**src/rtl/vend_ctrl_param.sv**
```systemverilog
// Parametrised vending controller: per-slot price/stock register file and a
// one-purchase-at-a-time FSM that vends with change or refunds on cancel/timeout.
module vend_ctrl_param #(
  parameter int ITEMS   = 64,
  parameter int ITEM_W  = 6,
  parameter int PRICE_W = 16,
  parameter int NOTE_W  = 7,
  parameter int STOCK_W = 7,
  parameter int TIMEOUT = 1000
) (
  input  logic               clk,
  input  logic               rstn,
  input  logic [31:0]        paddr,
  input  logic               pwrite,
  input  logic               psel,
  input  logic [31:0]        pwdata,
  output logic [31:0]        prdata,
  input  logic               item_valid,
  input  logic [ITEM_W-1:0]  item_code,
  input  logic               i_valid,
  input  logic [NOTE_W-1:0]  note_val,
  input  logic               cancel,
  output logic               o_valid,
  output logic [ITEM_W-1:0]  output_item,
  output logic [PRICE_W-1:0] note_change,
  output logic               o_refund,
  output logic               o_reject,
  output logic               busy
);

  localparam int ACC_W = PRICE_W + 1;
  localparam int TMR_W = $clog2(TIMEOUT + 1);

  typedef enum logic [1:0] {
    S_IDLE,
    S_COLLECT,
    S_VEND,
    S_REFUND
  } state_t;

  state_t             r_state;
  state_t             w_nextState;

  logic [PRICE_W-1:0] r_price [ITEMS];
  logic [STOCK_W-1:0] r_stock [ITEMS];
  logic [31:0]        r_sales;
  logic [31:0]        r_prdata;

  logic [ITEM_W-1:0]  r_code;
  logic [PRICE_W-1:0] r_lockPrice;
  logic [ACC_W-1:0]   r_acc;
  logic [TMR_W-1:0]   r_timer;
  logic [PRICE_W-1:0] r_change;
  logic               r_reject;

  logic               w_codeInRange;
  logic               w_selOk;
  logic [PRICE_W-1:0] w_selPrice;
  logic [STOCK_W-1:0] w_selStock;
  logic               w_wrEn;
  logic               w_rdEn;
  logic               w_addrInRange;
  logic [ITEM_W-1:0]  w_regIdx;
  logic [31:0]        w_rdWord;
  logic [ACC_W-1:0]   w_accN;
  logic               w_vend;
  logic               w_unused;

  logic               w_accept;
  logic               w_reject;
  logic               w_loadAcc;
  logic               w_timerInc;
  logic               w_setChg;
  logic [PRICE_W-1:0] w_chgVal;

  // When the code width cannot express an out-of-range slot the check folds away.
  if (ITEMS >= (1 << ITEM_W)) begin : g_fullRange
    assign w_codeInRange = 1'b1;
  end else begin : g_partRange
    assign w_codeInRange = (32'(item_code) < 32'(ITEMS));
  end

  assign w_selPrice    = r_price[item_code];
  assign w_selStock    = r_stock[item_code];
  assign w_selOk       = w_codeInRange && (w_selStock != '0) && (w_selPrice != '0);

  assign w_addrInRange = (paddr < 32'(ITEMS));
  assign w_regIdx      = paddr[ITEM_W-1:0];
  assign w_wrEn        = psel & pwrite & w_addrInRange;
  assign w_rdEn        = psel & ~pwrite;
  assign w_rdWord      = (32'(r_stock[w_regIdx]) << 16) | 32'(r_price[w_regIdx]);

  assign w_accN        = r_acc + ACC_W'(note_val);
  assign w_vend        = (r_state == S_VEND);
  assign w_unused      = ^pwdata;

  // A register write to the vending slot overrides that cycle's stock decrement.
  always_ff @(posedge clk or negedge rstn) begin
    if (!rstn) begin
      for (int i = 0; i < ITEMS; i++) begin
        r_price[i] <= '0;
        r_stock[i] <= '0;
      end
    end else begin
      for (int i = 0; i < ITEMS; i++) begin
        if (w_wrEn && (w_regIdx == ITEM_W'(i))) begin
          r_price[i] <= pwdata[PRICE_W-1:0];
          r_stock[i] <= pwdata[16+STOCK_W-1:16];
        end else if (w_vend && (r_code == ITEM_W'(i)) && (r_stock[i] != '0)) begin
          r_stock[i] <= r_stock[i] - STOCK_W'(1);
        end
      end
    end
  end

  always_ff @(posedge clk or negedge rstn) begin
    if (!rstn) begin
      r_prdata <= '0;
      r_sales  <= '0;
    end else begin
      if (w_rdEn) begin
        if (w_addrInRange)
          r_prdata <= w_rdWord;
        else if (paddr == 32'(ITEMS))
          r_prdata <= r_sales;
        else
          r_prdata <= '0;
      end
      if (w_vend && (r_sales != '1))
        r_sales <= r_sales + 32'd1;
    end
  end

  always_ff @(posedge clk or negedge rstn) begin
    if (!rstn)
      r_state <= S_IDLE;
    else
      r_state <= w_nextState;
  end

  // Cancel beats a price-meeting note; a note beats the timeout in the same cycle.
  always_comb begin
    w_nextState = r_state;
    w_accept    = 1'b0;
    w_reject    = 1'b0;
    w_loadAcc   = 1'b0;
    w_timerInc  = 1'b0;
    w_setChg    = 1'b0;
    w_chgVal    = '0;
    case (r_state)
      S_IDLE: begin
        if (item_valid) begin
          if (w_selOk) begin
            w_accept    = 1'b1;
            w_nextState = S_COLLECT;
          end else begin
            w_reject    = 1'b1;
          end
        end
      end
      S_COLLECT: begin
        if (i_valid) begin
          if (cancel) begin
            w_nextState = S_REFUND;
            w_setChg    = 1'b1;
            w_chgVal    = PRICE_W'(w_accN);
          end else if (w_accN >= ACC_W'(r_lockPrice)) begin
            w_nextState = S_VEND;
            w_setChg    = 1'b1;
            w_chgVal    = PRICE_W'(w_accN - ACC_W'(r_lockPrice));
          end else begin
            w_loadAcc   = 1'b1;
          end
        end else if (cancel || (r_timer == TMR_W'(TIMEOUT - 1))) begin
          w_nextState = S_REFUND;
          w_setChg    = 1'b1;
          w_chgVal    = PRICE_W'(r_acc);
        end else begin
          w_timerInc  = 1'b1;
        end
      end
      S_VEND:   w_nextState = S_IDLE;
      S_REFUND: w_nextState = S_IDLE;
      default:  w_nextState = S_IDLE;
    endcase
  end

  always_ff @(posedge clk or negedge rstn) begin
    if (!rstn) begin
      r_code      <= '0;
      r_lockPrice <= '0;
      r_acc       <= '0;
      r_timer     <= '0;
      r_change    <= '0;
      r_reject    <= 1'b0;
    end else begin
      r_reject <= w_reject;
      if (w_accept) begin
        r_code      <= item_code;
        r_lockPrice <= w_selPrice;
        r_acc       <= '0;
        r_timer     <= '0;
      end
      if (w_loadAcc) begin
        r_acc   <= w_accN;
        r_timer <= '0;
      end
      if (w_timerInc)
        r_timer <= r_timer + TMR_W'(1);
      if (w_setChg)
        r_change <= w_chgVal;
    end
  end

  assign prdata      = r_prdata;
  assign o_valid     = (r_state == S_VEND);
  assign o_refund    = (r_state == S_REFUND);
  assign busy        = (r_state != S_IDLE);
  assign o_reject    = r_reject;
  assign output_item = r_code;
  assign note_change = r_change;

endmodule

```
**config.mk**
```make
export PLATFORM = asap7
export DESIGN_NAME = vend_ctrl_param
export DESIGN_NICKNAME = d
export VERILOG_FILES = /design/src/rtl/vend_ctrl_param.sv
export SDC_FILE = /design/constraint.sdc
export NUM_CORES = 2
export LEC_CHECK = 0
export ABC_AREA = 1
export BUFFER_PORTS_ARGS = -buffer_cell BUFx2_ASAP7_75t_R
export CORE_UTILIZATION = 45
export CORNER = BC
export CTS_CLUSTER_DIAMETER = 40
export DETAILED_ROUTE_END_ITERATION = 10
export GPL_TIMING_DRIVEN = 0
export MAX_ROUTING_LAYER = M5
export PLACE_DENSITY_LB_ADDON = 0.2
export SKIP_LAST_GASP = 1
export SYNTH_ARGS = -nofsm -noshare
export SYNTH_HDL_FRONTEND = slang
export SYNTH_SLANG_ARGS = --single-unit
```
**constraint.sdc**
```tcl
# times in ps, capacitances in fF
create_clock -name clk -period 447 [get_ports clk]
set_clock_uncertainty 10 [all_clocks]
set_input_delay 89.4 -clock clk [delete_from_list [all_inputs] [get_ports clk]]
set_output_delay 89.4 -clock clk [all_outputs]
set_load 1 [all_outputs]
```
# Yosys cells after proc, flatten, opt, wreduce, memory -nomap -nowiden
# Cells that the tools add are included.
[totals] register_bits=1604 latch_bits=0 mem_bits_rw=0 mem_bits_ro=0 input_bits=84 output_inout_bits=58 word_cells=862 mem_count=0
[op_classes] n_addsub=68 n_mul=0 div_mod_pow=0 magnitude_cmp=4 n_eq_ne=136 n_shift=0 muxes=177 bitwise_logic=7 reduce_logical=333
[ops] operator="2-to-1 mux 7 bit" n=132
[ops] operator="nonzero test 7 bit" n=65
[ops] operator="subtractor 7 x 1 -> 7 bit (second input constant)" n=64
[ops] operator="== test 6 bit (second input constant)" n=64
[ops] operator="logical AND 1 bit" n=194
[ops] operator="binary-select mux 16 bit (select 6 bit)" n=2
[ops] operator="== test 6 x 5 -> 1 bit (second input constant)" n=32
[ops] operator="2-to-1 mux 16 bit" n=9
[ops] operator="nonzero test 2 bit" n=66
[ops] operator="== test 6 x 4 -> 1 bit (second input constant)" n=16
[ops] operator="binary-select mux 7 bit (select 6 bit)" n=2
[ops] operator="2-to-1 mux 32 bit" n=2
[ops] operator="== test 6 x 3 -> 1 bit (second input constant)" n=8
[ops] operator="2-to-1 mux 17 bit" n=2
[ops] operator="adder 32 x 1 -> 32 bit (second input constant)" n=1
[ops] operator="== test 32 x 7 -> 1 bit (second input constant)" n=1
[ops] operator="< comparator 32 x 7 -> 1 bit (second input constant)" n=1
[ops] operator="inequality test 32 bit (second input constant)" n=1
[ops] operator="2-to-1 mux 10 bit" n=3
[ops] operator="== test 6 x 2 -> 1 bit (second input constant)" n=4
[ops] operator="bitwise OR 23 x 16 -> 23 bit" n=1
[ops] operator="2-to-1 mux 1 bit" n=18
[ops] operator="adder 17 x 7 -> 17 bit" n=1
[ops] operator="greater-or-equal comparator 17 x 16 -> 1 bit" n=1
[ops] operator="other kinds (22)" n=35

# Longest topological paths before layout
[logic_depth] ltp_word=12 ltp_mapped=20 ltp_nobuf=19

# Least setup slack after synthesis
# OpenSTA, ideal clock, no wires.
[synth_timing] path_type="input port to flip-flop" startpoint="input port note_val[0]" endpoint="register r_acc[10]" setup_time_ps=14.7 arrival_ps=408.4 t_required_ps=422.3 setup_slack_ps=13.9 cell_stages=16 n_path_buf=1 cell_sequence="INVx1 NOR2x2 FAx1 INVx1 FAx1 INVx1 FAx1 OAI21x1 AOI21x1 OAI21x1 AOI21x1 OAI21x1 AOI211x1 AOI21x1 BUFx3 AO21x2"
[synth_between] elab_chain_cells=7 elab_cells_between_ends=8 classes_between="add/sub (1); order compare (1); mux (5); reduce/logical (1)"
[synth_rtl] element="start, declared" line_no="21" text="input logic [NOTE_W-1:0] note_val,"
[synth_rtl] element="adder 17 x 7 -> 17 bit *" line_no="93" text="assign w_accN = r_acc + ACC_W'(note_val);"
[synth_rtl] element="greater-or-equal comparator 17 x 16 -> 1 bit" line_no="167" text="end else if (w_accN >= ACC_W'(r_lockPrice)) begin"
[synth_rtl] element="2-to-1 mux 1 bit" line_no="167"
[synth_rtl] element="2-to-1 mux 1 bit" line_no="163" text="if (cancel) begin"
[synth_rtl] element="2-to-1 mux 1 bit" line_no="162" text="if (i_valid) begin"
[synth_rtl] element="2-to-1 mux 1 bit" line_no="150" text="case (r_state)"
[synth_rtl] element="2-to-1 mux 17 bit or nonzero test 2 bit (tied branches)"
[synth_rtl] element="end signal, assigned" line_no="205" text="r_acc <= w_accN;"
[synth_rtl] element="end, declared" line_no="51" text="logic [ACC_W-1:0] r_acc;"
# Mark *: on every way between the ends. The rest lies on a longest branch, timed or not.
# A chain may end at the register's enable or synchronous reset.

==> metrics.cfg <==
[power_and_ir_drop]
finalPower_mw=17.22
vdd_drop_max_mv=4.875
p_comb_frac=0.374
clkPwrFrac=0.313
power_switching_mw=6.512
power_density_mw_per_mm2=9428
power.share.switching=0.3781
leakagePower_nw=1018
seqPwrFrac=0.313
internal_power_mw=10.71

[global_route]
grtUsageTotal=0.3533
grt_max_degree=121
grt_pass1_wl_mm=115.9
m4_usage=0.2337
use_m2=0.5151
busiest_layer=M2
grt_use_m3=0.4692
grt_overflow=0
first_global_vias=120400

[critical_path]
cp_data_required_time_ps=550
worstSetupStartpointType=input pin
critPathKind=in2async
cp-end-kind=async pin
worst-path-max-fanout=106
reg2reg_depth=17
arrival_ps=584

[route]
wl_m2_mm=23.43
avgRoutedWirePerCell_um=6.013
wl_mm=95.18
wl_m4_mm=24.15
viasPerCell=10.89
firstDrtPassIters=11
drc=4
ant_nets=0
drt_iter0_drc=8396
vias=172400
wl_m3_mm=37.74

[clock_tree]
clk_pin_slew_ps=21
clkSinkCount=1603
cts_inserted_buffers=94
htree_levels=3
cts_tree=built
cts_root_buf=BUFx16f
cts_max_path_buffers=4
insertion_delay_ps=120

[cells_and_area]
final_cell_mix=AO21x1 (2166), NOR2x1 (1839), INVx1 (1813), DFFASRHQNx1 (1603), TIEHIx1 (1603)
antenna_cells=0
final_common_cell=AO21x1
fin_nets=15170
final_area_mm2=0.001827
multi_input_area_um2=900.6
drive_above_1_share=0.1974
fillCellCount=20090
ff_latch_area_um2=607.7
fin_util=0.4972
area_delta_synth_final_pct=9.852

[sta]
worst_slack_ps=-33.16
max_freq_mhz=2083
period_share=1.074
slew_headroom=-0.3003
holdWs_ps=7.630
tightestPinTransition_ps=416.1
hold_violations=0
finalMaxSlewViolations=90
period_needed_ps=480.2
setup_viol=260
rsz0062_at_grt=false

[logic_synthesis]
syn_inst=13220
ys.flop_type=DFFASRHQNx1
synthDistinctLibCells=43
ys.warnings.count=1
synth_area_mm2=0.001663
synth.top_cell.area_share=0.3654
synth_seq_cells=1603
avgSynthCellArea_um2=0.1258
ys_seq_area_frac=0.3654
synthTopCellsByArea=DFFASRHQNx1 (37%), AO21x1 (11%), NOR2x1 (9.7%)
yosysTopAreaCell=DFFASRHQNx1
synthArstFlopShare=1.000

[floorplanning]
ios=142
die_area_mm2=0.003943
start_util=0.4526
rows=224
die_w_um=62.79
core_area_mm2=0.003674
die_y_um=62.79

[worst_hold_path]
hp-class=in2reg
whs_path_depth=2

[outcome]
status=finished with violations
violations=DRC, slew limit, setup timing

[placement]
portBuffers=104
place_congestion=0.9663
hpwl_mm=68.60
pre_cts_ws_ps=-105.9
post_dp_cell_area_mm2=0.001766

[job]
drv_cap=0

-- path summary, 6_finish.rpt --
path	to	from	slack [ps]
setup / recovery	r_price[668]	rstn	-33
hold / removal	r_price[44]	pwdata[12]	8
setup reg to reg	r_acc[8]	r_acc[0]	22
hold reg to reg	prdata[3]	prdata[3]	28
max in group clk	r_lockPrice[6]	item_code[0]	-10
min in group asynchronous	r_stock[243]	rstn	16
-- synth_stat cells (19+ instances only) --
master	n
AOI211x1	53
DFFASRHQNx1	1603
AND4x1	22
XOR2x2	289
AND3x1	360
AO221x1	450
AOI22x1	34
OR4x1	22
AO32x1	38
NAND2x1	552
AOI21x1	357
AO22x1	566
BUFx3	30
OAI22x1	173
OAI21x1	439
OR2x2	21
NOR2x1	1846
BUFx2	958
AND2x2	528
BUFx4	19
OA21x2	729
INVx1	1813
AO21x1	2166
-- flip-flops by register name, indices dropped and copies added (netlist names) --
signal	flops
r_price	1024
r_state	2
r_sales	32
r_lockPrice	16
r_stock	448
o_reject	1
r_acc	16
r_timer	10
prdata	32
output_item	6
note_change	16
-- cell families (layout without fill, tap and decap cells) --
kind of cell / count (synthesis) / count (layout) / share of synthesized area
buffers and inverters: 2834 / 3168 / 0.09325
other: 1 / 1603 / 0.00002630
AOI/OAI and AO/OA: 5060 / 5060 / 0.3298
adders and majority gates: 6 / 6 / 0.0006488
xor gates and xnor gates: 298 / 298 / 0.02874
and+or+nand+nor: 3419 / 3419 / 0.1821
DFF: 1603 / 1603 / 0.3654
-- power groups by stage --
stage,clock network (mW),registers (mW),logic (mW)
5_1_grt,5.48,5.41,6.45
4_1_cts,5.33,5.38,6.16
6_report,5.39,5.39,6.44
3_5_place_dp,0,5.49,6.12
3_3_place_gp,0,6.18,6.08
2_1_floorplan,0,5.41,4.80
-- routing by layer --
metal	share of wire	vias up
M4	0.25	8141
M3	0.40	27010
M5	0.10	0
M6	0	0
M7	0	-
M1	-	46490
M2	0.25	90720
-- worst max-delay path: stages --
cell and delay [ps]:
BUFx2 10, BUFx2 12, BUFx8 19, BUFx24 23
BUFx24 45, BUFx16f 21, BUFx16f 34, BUFx24 44
BUFx16f 43
-- repair_timing --
action,in CTS,in global routing
endpoints found under the setup margin,20,262
cloned,0,13
hold buffers,22,0
endpoints found under the hold margin,113,0
setup buffers,3,7
resized for setup,0,29
pin swaps,3,4
-- per-stage QoR --
| stage | instances | TNS (ps) |
|---|---|---|
| finish | 15830 | -5684 |
| global route | 15830 | 0 |
| CTS | 15810 | 0 |
| detailed placement | 15620 | -13423 |
| global placement | 15600 | -2910010 |
| floorplan | 14820 | 0 |
-- cell type report --
cell class              count  area share
inverters                1819     0.04362
well taps                 674     0.01076
flip-flops and latches   1603      0.3326
tie cells                1603     0.03838
multi-input cells        8783      0.4930
plain buffers            1014     0.04133
repair buffers            167     0.01145
clock buffers             128     0.02521
clock inverters            40    0.003623
Note: power is estimated with default switching activity, not from simulation.
